**src/rtl/edge_detect_mc.sv**
```systemverilog
// rtl/edge_detect_mc.sv - multi-channel synchronised, debounced edge detector with event counters
//
// Ports:
//   CLK      clock; every flop updates on its rising edge
//   RST      synchronous active-high reset
//   IN       asynchronous channel inputs, one bit per channel
//   MODE     detect mode for all channels: 00 rise, 01 fall, 10 both, 11 off
//   DEB_LEN  extra stable cycles required before a level change is accepted
//   CLR      synchronous clear of STICKY and CNT
//   OUT      one-cycle event pulse per channel
//   LEVEL    debounced level per channel
//   STICKY   per-channel event-seen flag
//   CNT      per-channel saturating event count, channel i at [i*CNT_W +: CNT_W]
module edge_detect_mc #(
    parameter int CH    = 4,
    parameter int SYNC  = 2,
    parameter int DEB_W = 4,
    parameter int CNT_W = 8
) (
    input  logic                  CLK,
    input  logic                  RST,
    input  logic [CH-1:0]         IN,
    input  logic [1:0]            MODE,
    input  logic [DEB_W-1:0]      DEB_LEN,
    input  logic                  CLR,
    output logic [CH-1:0]         OUT,
    output logic [CH-1:0]         LEVEL,
    output logic [CH-1:0]         STICKY,
    output logic [CH*CNT_W-1:0]   CNT
);

    localparam logic [CNT_W-1:0] CNT_MAX = {CNT_W{1'b1}};

    logic [CH-1:0]       sync_q [SYNC];
    logic [CH-1:0]       sync_d [SYNC];
    logic [DEB_W-1:0]    deb_q  [CH];
    logic [DEB_W-1:0]    deb_d  [CH];
    logic [CH-1:0]       level_q, level_d;
    logic [CH-1:0]       prev_q, prev_d;
    logic [CH-1:0]       out_q, out_d;
    logic [CH-1:0]       sticky_q, sticky_d;
    logic [CH*CNT_W-1:0] cnt_q, cnt_d;

    logic [CH-1:0]       synced;
    logic [CH-1:0]       rise;
    logic [CH-1:0]       fall;
    logic [CH-1:0]       evt;

    always_comb begin
        sync_d[0] = IN;
        for (int k = 1; k < SYNC; k++) begin
            sync_d[k] = sync_q[k-1];
        end
        synced = sync_q[SYNC-1];

        // Debounce: the counter measures how long the synced input has
        // disagreed with the accepted level. ">=" rather than "==" so that
        // shrinking DEB_LEN mid-count still lets the change through.
        level_d = level_q;
        for (int i = 0; i < CH; i++) begin
            deb_d[i] = deb_q[i];
            if (synced[i] == level_q[i]) begin
                deb_d[i] = '0;
            end else if (deb_q[i] >= DEB_LEN) begin
                level_d[i] = synced[i];
                deb_d[i]   = '0;
            end else begin
                deb_d[i] = deb_q[i] + DEB_W'(1);
            end
        end

        // Events come from the registered level compared with its previous
        // value, so OUT lags LEVEL by one cycle; MODE is sampled now.
        prev_d = level_q;
        rise   = level_q & ~prev_q;
        fall   = ~level_q & prev_q;
        case (MODE)
            2'b00:   evt = rise;
            2'b01:   evt = fall;
            2'b10:   evt = rise | fall;
            default: evt = '0;
        endcase
        out_d = evt;

        // An event coincident with CLR wins: the flag is set and the count
        // restarts at one.
        sticky_d = CLR ? evt : (sticky_q | evt);
        cnt_d    = cnt_q;
        for (int i = 0; i < CH; i++) begin
            if (CLR) begin
                cnt_d[i*CNT_W +: CNT_W] = evt[i] ? CNT_W'(1) : '0;
            end else if (evt[i] && (cnt_q[i*CNT_W +: CNT_W] != CNT_MAX)) begin
                cnt_d[i*CNT_W +: CNT_W] = cnt_q[i*CNT_W +: CNT_W] + CNT_W'(1);
            end
        end
    end

    always_ff @(posedge CLK) begin
        if (RST) begin
            for (int k = 0; k < SYNC; k++) begin
                sync_q[k] <= '0;
            end
            for (int i = 0; i < CH; i++) begin
                deb_q[i] <= '0;
            end
            level_q  <= '0;
            prev_q   <= '0;
            out_q    <= '0;
            sticky_q <= '0;
            cnt_q    <= '0;
        end else begin
            for (int k = 0; k < SYNC; k++) begin
                sync_q[k] <= sync_d[k];
            end
            for (int i = 0; i < CH; i++) begin
                deb_q[i] <= deb_d[i];
            end
            level_q  <= level_d;
            prev_q   <= prev_d;
            out_q    <= out_d;
            sticky_q <= sticky_d;
            cnt_q    <= cnt_d;
        end
    end

    assign OUT    = out_q;
    assign LEVEL  = level_q;
    assign STICKY = sticky_q;
    assign CNT    = cnt_q;

endmodule
```
**config.mk**
```make
export PLATFORM = ihp-sg13g2
export DESIGN_NAME = edge_detect_mc
export DESIGN_NICKNAME = d
export VERILOG_FILES = /design/src/rtl/edge_detect_mc.sv
export SDC_FILE = /design/constraint.sdc
export NUM_CORES = 1
export LEC_CHECK = 0
export BUFFER_PORTS_ARGS = -buffer_cell sg13g2_buf_1
export CAP_MARGIN = 15
export CORE_MARGIN = 24
export CORE_UTILIZATION = 45
export DETAILED_ROUTE_END_ITERATION = 6
export PLACE_DENSITY = 0.63
export SLEW_MARGIN = 20
export SYNTH_ARGS = -nofsm -noshare
export SYNTH_HDL_FRONTEND = slang
export SYNTH_SLANG_ARGS = --single-unit
```
**constraint.sdc**
```tcl
create_clock -name CLK -period 1.2 [get_ports CLK]
set_clock_uncertainty 0.2 [all_clocks]
set_input_delay 0.12 -clock CLK [delete_from_list [all_inputs] [get_ports CLK]]
set_output_delay 0.12 -clock CLK [all_outputs]
set_load 0.01 [all_outputs]
```
==> results of run 1 <==
metrics by stage:
step | instances | hold WS (ns) | util, %
floorplan | 513 | 0.0101 | -
global route | 653 | 0.0712 | 59.6
finish | 653 | 0.0523 | 59.6
global placement | 612 | 0.0514 | 55.2
detailed placement | 612 | 0.0550 | 55.2
CTS | 644 | 0.0210 | 58.9
worst max-delay path by stage:
| stage | startpoint | end | cells past startpoint |
|---|---|---|---|
| detailed placement | MODE[0] | CNT[26] | 7 |
| global placement | MODE[1] | CNT[26] | 7 |
| finish | prev_q[3] | CNT[29] | 4 |
| floorplan | MODE[1] | CNT[26] | 5 |
| CTS | prev_q[3] | CNT[29] | 4 |
| global route | prev_q[3] | CNT[29] | 4 |
flip-flops by register name, summed over array words and instances, names as in the netlist:
register	cells
deb_q	16
sync_q	8
prev_q	4
STICKY	4
CNT	32
LEVEL	4
OUT	4
cells in the mapped netlist:
master,instances
dfrbpq_1,72
nor2_1,38
inv_1,33
nand2b_1,30
nor2b_1,30
nand2_1,29
a21oi_1,27
o21ai_1,24
nor3_1,23
and3_1,14
a221oi_1,12
and2_1,12
buf_1,12
mux2_1,9
nand4_1,8
xnor2_1,8
nand3_1,7
nand3b_1,7
or3_1,7
or4_1,7
a22oi_1,5
xor2_1,5
buf_4,4
nor4_1,4
or3_2,4
buf_2,2
nor3_2,2
or2_1,2
a21o_1,1
nand2_2,1
nor2_2,1
nor4_2,1
tiehi,1
power groups by stage:
stage	combinational [uW]	clock (uW)	sequential [uW]
after floorplan	135	0	3330
after global placement	209	0	3330
after detailed placement	212	0	3330
after CTS	226	1750	3290
after global routing	263	1860	3290
final	234	1690	3290
cell type report:
class / count / area [sq um]
fillers: 850 / 6120
clock inverters: 8 / 43.5
clock buffers: 17 / 392
flip-flops and latches: 72 / 3530
repair buffers: 133 / 1140
multi-input cells: 318 / 3230
inverters: 33 / 180
tie cells: 72 / 523
logic make-up (layout without fill, tap and decap cells):
logic type / Yosys count / count (layout) / share of synthesized area, %
AO/OA/AOI/OAI: 69 / 69 / 9.93
XOR/XNOR: 13 / 13 / 2.66
buffers and inverters: 51 / 191 / 4.84
flip-flops: 72 / 72 / 49.8
multiplexers: 9 / 9 / 2.30
other: 1 / 72 / 0.102
AND/OR/NAND/NOR: 227 / 227 / 30.4
metal layers:
| layer | vias up | part of all wire (%) |
|---|---|---|
| Metal5 | - | 0.030 |
| Metal4 | 2 | 1.7 |
| Metal3 | 60 | 41 |
| Metal2 | 1504 | 57 |
| Metal1 | 1917 | - |
what timing repair did:
| item | CTS | global route |
|---|---|---|
| gates cloned | 0 | 0 |
| resized for setup | 1 | 9 |
| endpoints found under the hold margin | 16 | 0 |
| hold buffers | 7 | 0 |
| setup buffers | 0 | 10 |
| endpoints found under the setup margin | 1 | 22 |
| pin swaps | 0 | 10 |
critical path, stage by stage, from the launching register on:
cell and delay [ns]:
dfrbpq_1 0.19, nor2b_2 0.10, a22oi_1 0.10, nor4_1 0.25
mux2_1 0.21
==> results.md, run 1 <==
* Pins Over Slew Limit at 0
* Violated checks: max-fanout violations
* Yosys warning total at 1
* Ranking of synthesized cells by area: dfrbpq_1 (50%), nor2_1 (3.9%), nand2b_1 (3.8%), nor2b_1 (3.8%), a21oi_1 (3.5%)
* Required time of the critical path at 1.21 ns
* Vias per inst at around 5.3
* CTS tree: built
* Pleak at 0.418 uW
* Post-route setup slack at roughly 0.037 ns
* Port Buffers at 56
* Worst skew pair latency at between 0.3 and 0.4 ns
* Metal2 wire length at approximately 7.5 mm
* Metal3 GRT Util at a little under a tenth
* Synth unique cells at 33
* Routability cong. at between 0.5 and 0.6
* Fmax at 0.860 GHz
* Clk pwr share at between 30% and 40%
* IO Pins at 57
* WL final at between 10 and 15 mm
* Hold Vio Cnt, Final at 0
* DIE AREA at between 30000 and 40000 sq um
* Setup violators final at 0
* Max-cap violation count at 0
* Register area share after synthesis at between 40 and 50%
* Wire per inst at about 20 um
* Post-Synthesis Cells at roughly 440
* #FFs+latches synth at 72
* GRT busiest layer: Metal2
* Clock slew at reported path FFs at 0.03 ns
* CP max FO at 3
* R2R Setup Slk at ~0.037 ns
* First-pass GRT wire length at ~22 mm
* N_diodes at 0
* TritonRoute pass-1 iters at 6
* Worst R2R Path Depth at 4
* Commonest non-fill, non-tap cell in the layout: buf_1
* Final instance area at 9040 sq um
* Total power at between 5000 and 6000 uW
* Rel. slew slack at between 90% and 100%
* Cell type with the largest total area after synthesis: dfrbpq_1
* DR vias at 3483
* Worst Hold Launch: DEB_LEN[2]
* Metal3 wire length at 5.41 mm
* Sequential power share at a little over three fifths
* Switching portion of total power at between 10% and 20%
* Metal4 routed WL at between 200 and 250 um
* Largest net degree at the start of global routing at 17
* Combinational Power Share at roughly 4.5%
* Synth Cell Area at slightly above 7000 sq um
* Core ar. at 15200 sq um
* Worst r2r src: prev_q[3]
* Detailed Route Iter0 Violations at between 200 and 250
* Initial antenna violation count at 0
* Die Wd at 173 um
* Clk buf depth at 2
* Commonest cells after routing, fill and taps aside: buf_1 (103), tiehi (72), dfrbpq_1 (70), inv_1 (41), nor2_1 (37)
* Fin crit share at a little over nine tenths
* Pint at between 4000 and 5000 uW
* DP Wirelength at between 10 and 15 mm
* # Taps at 0
* PwrDens at 578 nW/um^2
* Antenna viol nets, final at 0
* Routing usage on Metal4 at 0%
* Post-Place Setup Slack at -0.105 ns
* Max-fanout violation count at 1
* Arrival time worst endpoint at 1.18 ns
* Min cycle time layout at approximately 1.2 ns
* Gr usage total at around 6%
* CTS buffer count at 17
* # clock sinks at between 70 and 80
* Worst vdd ir at between 0.01 and 0.015 V
* Setup_tns at 0 ns
* WHS Path Cells at 4
* Clock root buffer: buf_4
* Psw at between 800 and 900 uW
* Ratio of cells with drive above 1 in the final layout at 8.42%
* Drt drc at 0
* Unrepaired setup endpoints after global routing: yes
* Hold Crit Class: in2reg
* Slew @ Worst Pin at around 0.23 ns
* Chip Height at 173 um
* Vias in the first global route at roughly 3500
* Mean Syn Cell Area at between 15 and 20 sq um
* Startpoint class of the critical path: flip-flop
* Yosys top cell area share at 49.8%
* R2R Path End: CNT[29]
* Outcome: complete, but fails checks
* Area Overhead vs Synth at 27.5%
* Dpl cell area at between 8000 and 9000 sq um
* Remaining global-route overflow at 0
* Worst Setup End Kind: flip-flop
* Initial Util at 46.8%
* Hold worst-path end: LEVEL[1]
* Metal2 global-route usage at about 16%
* Site row count at 32
* H-tree depth at 4
* Fin nets at 660
* Crit Path Category: reg2reg
Note: power is estimated with default switching activity, not from simulation.
==> run 2: changes to the inputs <==
- BUFFER_PORTS_ARGS: -buffer_cell sg13g2_buf_1 -> -buffer_cell sg13g2_buf_2
- CORE_UTILIZATION: 45 -> 25
- PLACE_DENSITY: 0.63 -> 0.38
==> run 2 against run 1 <==
Net effect:
- the flow still finishes with violations (max-fanout violations)
- via count down 1.1%
- final cell count up 0.46%
- routed wire length up 14%
- global-route usage down 1.6 points
- register-to-register slack about the same
- combinational power up 6%
- critical path type unchanged
- critical endpoint is now CNT[13]
- largest cell class unchanged
==> results.md, run 2 (synthesized netlist as in run 1, its figures left out) <==
* CTS buffer count at 17 (unchanged)
* # clock sinks at 72 (unchanged)
* Min cycle time layout at 1.17 ns (+0.00823 ns)
* Routability cong. at 0.489 (-6.3%)
* CP top delay family: compound AO/OA/AOI/OAI gates
* Sequential Area at 3540 sq um (+0.15%)
* Violated checks: max-fanout violations
* Crit Path Category: reg2reg
* Gr usage total at 4.41% (-1.6 points)
* # Taps at 0 (unchanged)
* First-pass GRT wire length at 23.6 mm (+9.7%)
* Filler cell count at 1819 (+110%)
* Dpl cell area at 8530 sq um (+2.0%)
* Fin nets at 663 (+0.45%)
* Worst R2R Path Depth at 6 (+2)
* Pleak at 1.15 uW (+170%)
* Worst skew pair latency at 0.30 ns (-0.04 ns)
* Arrival time worst endpoint at 1.13 ns (-0.05 ns)
* Antenna viol nets, final at 0 (unchanged)
* Slowest cell on crit path: dfrbpq_2
* Die Wd at 216 um (+25%)
* Initial Util at 25.9% (-21 points)
* Setup violators final at 0 (unchanged)
* Area Overhead vs Synth at 35.5%
* Max reg flops at 32 (unchanged)
* H-tree depth at 4 (unchanged)
* Setup_tns at 0 ns (unchanged)
* PwrDens at 669 nW/um^2 (+16%)
* Vias in the first global route at 3624 (+2.7%)
* Chip Height at 216 um (+25%)
* DIE AREA at 46800 sq um (+56%)
* Worst vdd ir at 0.0272 V (+140%)
* Clock slew at reported path FFs at 0.03 ns (about the same)
* R2R Setup Slk at 0.03 ns (about the same)
* Hold Crit Class: in2reg
* Worst Setup End Kind: flip-flop
* Outcome: complete, but fails checks
* N_diodes at 0 (unchanged)
* IO Pins at 57 (unchanged)
* WHS Path Cells at 4 (unchanged)
* Clock root buffer: buf_8
* Commonest cells after routing, fill and taps aside: tiehi (72), dfrbpq_1 (67), buf_2 (65), buf_1 (56), inv_1 (41)
* Number of cells on the critical path at 6 (+2)
* Worst path cell trace: nor2b_1 > a22oi_1 > buf_8 > buf_1 > nand3b_1 > a221oi_1
* Hold Vio Cnt, Final at 0 (unchanged)
* Fin crit share at 97.6% (+0.69 points)
* Multi-input logic area at 3270 sq um (+1.5%)
* Initial antenna violation count at 0 (unchanged)
* Ratio of cells with drive above 1 in the final layout at 17.2% (+8.8 points)
* DR vias at 3445 (-1.1%)
* Slowest cell delay on critical path at 0.20 ns (-0.05 ns)
* Commonest non-fill, non-tap cell in the layout: tiehi
* Largest net degree at the start of global routing at 17 (unchanged)
* Startpoint class of the critical path: flip-flop
* Pins Over Slew Limit at 0 (unchanged)
* Max-fanout violation count at 1 (unchanged)
* Slew @ Worst Pin at 0.270 ns (+0.0380 ns)
* TritonRoute pass-1 iters at 4 (-2)
* Core ar. at 27300 sq um (+80%)
* Final instance area at 9600 sq um (+6.3%)
* Required time of the critical path at 1.16 ns (-0.05 ns)
* Total power at 6430 uW (+23%)
* Fmax at 0.854 GHz (-0.70%)
* Detailed Route Iter0 Violations at 168 (-26%)
* Vias per inst at 5.25 (-1.5%)
* Rel. slew slack at 89.2% (-1.5 points)
* Drt drc at 0 (unchanged)
* CP max FO at 7 (+4)
* Worst path bufs/invs at 2 (+2)
* Unrepaired setup endpoints after global routing: yes
* Final Util at 35.2% (-24 points)
* Remaining global-route overflow at 0 (unchanged)
* CTS tree: built
* WL final at 15.0 mm (+14%)
* Site row count at 43 (+34%)
* Clk buf depth at 2 (unchanged)
* Wire per inst at 22.9 um (+14%)
* Port Buffers at 56 (unchanged)
* DP Wirelength at 11.6 mm (+12%)
* Max-cap violation count at 0 (unchanged)
## run 2: cell type report
class / count / share of cell area, %
inverter: 33 / 1.87
clock buffer: 17 / 7.80
timing repair buffer: 136 / 13.5
multi-input combinational: 318 / 34.1
sequential: 72 / 36.8
tie: 72 / 5.44
clock inverter: 8 / 0.454
## run 2: path summary, 6_finish.rpt
kind	startpoint	end
worst max-delay path	prev_q[1]	CNT[13]
worst min-delay path	DEB_LEN[2]	LEVEL[1]
worst max register to register	prev_q[1]	CNT[13]
worst min register to register	sync_q[0][0]	sync_q[0][4]
## run 2: timing repair
action                                 in CTS  in global routing
setup buffers                               0                  4
endpoints found under the hold margin      17                  0
pin swaps                                   2                 12
hold buffers                                8                  0
setup endpoints to repair                   2                 30
resized for setup                           2                 18
## run 2: power breakdown
part / internal (uW) / switching (uW)
combinational: 113 / 134
sequential: 3290 / 11.5
clock: 2010 / 865
## run 2: worst register-to-register path, delay by kind of cell (launching register included)
kind | cells | stage delay, ns
buf+inv | 2 | 0.18
simple gates | 2 | 0.20
compound gates | 2 | 0.25
flops | 1 | 0.20
## run 2: through the flow
| step | setup slack (ns) | hold WS [ns] | std cells |
|---|---|---|---|
| finish | 0.0291 | 0.0292 | 656 |
| global route | -0.0205 | 0.0444 | 656 |
| CTS | 0.0000133 | 0.0210 | 652 |
| detailed placement | -0.162 | 0.0502 | 619 |
| global placement | -0.172 | 0.0501 | 619 |
| floorplan | 0.0842 | 0.0101 | 513 |
## run 2: routing by layer
layer / global-route usage, % / wire length [um]
Metal5: 0 / 0
Metal4: 0 / 143
Metal3: 7.16 / 6620
Metal2: 10.9 / 8270
==> run 3: changes to the inputs <==
- CORE_UTILIZATION: 25 -> 55
- PLACE_DENSITY: 0.38 -> 0.75
==> run 3 against run 2 <==
Net effect:
- the run still ends with max-fanout violations unresolved
- final cell count is 1.2% lower
- sequential power hardly changed
- setup slack better by 0.017 ns
- routed wire length is 13% lower
- non-clock buffer count is 8 lower
- count of clock-buffer cells in the layout stayed put
- first-iteration DRC count is 28% higher
- sequential cell count stayed put
- global-route usage is 2.6 points higher
- clock power is 42% lower
- fmax is 1.4% higher
- combinational power is 7% lower
- critical path type is now in2reg
- largest power group unchanged
- highest routed layer unchanged
==> results.md, run 3 (synthesized netlist as in run 1, its figures left out) <==
* Fmax at 0.866 GHz (+1.4%)
* Setup violators final at 0 (unchanged)
* Area Overhead vs Synth at 27.6%
* Filler cell count at 597 (-67%)
* Fin crit share at 96.2% (-1.4 points)
* Vias in the first global route at 3566 (-1.6%)
* Combinational Power Share at 4.4% (+0.5 points)
* Outcome: complete, but fails checks
* Max reg flops at 32 (unchanged)
* Initial Util at 57.1% (+31 points)
* Wire per inst at 20.1 um (-12%)
* Vias per inst at 5.41 (+3.0%)
* Pins Over Slew Limit at 0 (unchanged)
* DIE AREA at 26100 sq um (-44%)
* Clock root buffer: buf_4
* Clock slew at reported path FFs at 0.03 ns (about the same)
* Pleak at 0.255 uW (-78%)
* CP top delay family: buffers and inverters
* Hold Vio Cnt, Final at 0 (unchanged)
* Detailed Route Iter0 Violations at 215 (+28%)
* Rel. slew slack at 89.1% (-0.18 points)
* Remaining global-route overflow at 0 (unchanged)
* Worst Setup End Kind: flip-flop
* Crit Path Category: in2reg
* Psw at 786 uW (-22%)
* Clk pwr share at 32.2% (-13 points)
* CTS tree: built
* Drt drc at 0 (unchanged)
* H-tree depth at 4 (unchanged)
* Die Wd at 162 um (-25%)
* Antenna viol nets, final at 0 (unchanged)
* Routability cong. at 0.525 (+7.3%)
* TritonRoute pass-1 iters at 4 (unchanged)
* Metal2 global-route usage at 18.2% (+7.4 points)
* Switching portion of total power at 15.1% (-0.59 points)
* Port Buffers at 56 (unchanged)
* Initial antenna violation count at 0 (unchanged)
* CP max FO at 7 (unchanged)
* Chip Height at 162 um (-25%)
* Total power at 5190 uW (-19%)
* Startpoint class of the critical path: input pin
* Hold Worst Slack at 0.0417 ns (+0.0126 ns)
* First-pass GRT wire length at 21.5 mm (-8.8%)
* Setup_tns at 0 ns (unchanged)
* Gr usage total at 7.00% (+2.6 points)
* Post-route setup slack at 0.0456 ns (+0.0165 ns)
* Sequential Area at 3530 sq um (-0.26%)
* Site row count at 29 (-33%)
* Arrival time worst endpoint at 1.16 ns (+0.03 ns)
* Sequential power share at 63.4% (+12 points)
* Clk buf depth at 2 (unchanged)
* Multi-input logic area at 3220 sq um (-1.7%)
* IO Pins at 57 (unchanged)
* Violated checks: max-fanout violations
* Slowest cell on crit path: dlygate4sd3_1
* Max-fanout violation count at 1 (unchanged)
* Ratio of cells with drive above 1 in the final layout at 15.3% (-1.9 points)
* Worst skew pair latency at 0.33 ns (+0.03 ns)
* Pint at 4410 uW (-19%)
* # clock sinks at 72 (unchanged)
* Commonest cells after routing, fill and taps aside: dfrbpq_1 (72), tiehi (72), buf_2 (65), buf_1 (50), inv_1 (41)
* Hold Crit Class: in2reg
* DR vias at 3504 (+1.7%)
* # Taps at 0 (unchanged)
* DP Wirelength at 10.2 mm (-12%)
* Worst vdd ir at 0.0102 V (-63%)
* Max-cap violation count at 0 (unchanged)
* Worst path cell trace: dlygate4sd3_1 > buf_2 > buf_1 > nand2b_1 > nor3_1 > a21oi_1 > nand3_1
* Core ar. at 12400 sq um (-55%)
* CTS buffer count at 17 (unchanged)
* Slowest cell delay on critical path at 0.36 ns (+0.16 ns)
* GRT busiest layer: Metal2
* Metal3 GRT Util at 10.6% (+3.5 points)
* N_diodes at 0 (unchanged)
* Worst path bufs/invs at 3 (+1)
* Required time of the critical path at 1.21 ns (+0.05 ns)
* Min cycle time layout at 1.15 ns (-0.0165 ns)
* Largest net degree at the start of global routing at 17 (unchanged)
* Post-Place Setup Slack at -0.0857 ns (+0.0766 ns)
* Slew @ Worst Pin at 0.274 ns (+0.00439 ns)
* Routing usage on Metal4 at 0% (unchanged)
* WL final at 13.0 mm (-13%)
* Unrepaired setup endpoints after global routing: yes
* Fin nets at 655 (-1.2%)
* PwrDens at 575 nW/um^2 (-14%)
run 3: changes by cell type in the layout (fill, tap and decap cells not counted), moves of 4 or more:
cell      before  now
buf_16        17    0
buf_8          5   16
nand2b_1      26   30
nand2b_2       4    0
buf_1         56   50
dfrbpq_1      67   72
dfrbpq_2       5    0
buf_4          2    6
run 3: worst min-delay path: stages:
cell	delay, ns
buf_2	0.08
nand2b_1	0.04
a221oi_1	0.06
buf_2	0.09
o21ai_1	0.09
a21oi_1	0.06
run 3: power groups by stage:
stage,Sequential (uW),Clock [uW],Combinational [uW]
CTS,3290,1710,218
detailed placement,3330,0,201
floorplan,3330,0,135
finish,3290,1670,230
global route,3290,1820,258
global placement,3330,0,196
run 3: area by class of cell:
cell class | instances | area share, %
repair buffers | 128 | 12.8
inverters | 33 | 1.99
clock buffers | 17 | 4.33
multi-input cells | 318 | 35.6
flip-flops and latches | 72 | 39.0
tie cells | 72 | 5.78
clock inverters | 8 | 0.482
run 3: metal layers:
layer / routed length [um] / up-vias
Metal1: - / 1911
Metal2: 7290 / 1506
Metal3: 5350 / 87
Metal4: 383 / 0
Metal5: 0 / -
run 3: what timing repair did:
action                                 4_1_cts  5_1_grt
setup buffers                                0       12
resized for setup                            0        5
setup endpoints to repair                    0       23
endpoints found under the hold margin       27        0
hold buffers                                 8        0
run 3: path summary, 6_finish.rpt:
path,startpoint,endpoint,slack (ns),depth (start not counted)
max,DEB_LEN[3],LEVEL[1],0.05,7
min,DEB_LEN[0],deb_q[0][3],0.04,6
max reg2reg,prev_q[3],CNT[26],0.05,5
min reg2reg,sync_q[0][0],sync_q[0][4],0.06,1
run 3: through the flow:
step	utilization, %	std cells	instance area (sq um)
3_5_place_dp	67.3	603	8350
3_3_place_gp	67.3	603	8350
4_1_cts	71.8	636	8920
2_1_floorplan	-	513	7600
6_report	72.8	648	9040
5_1_grt	72.8	648	9040
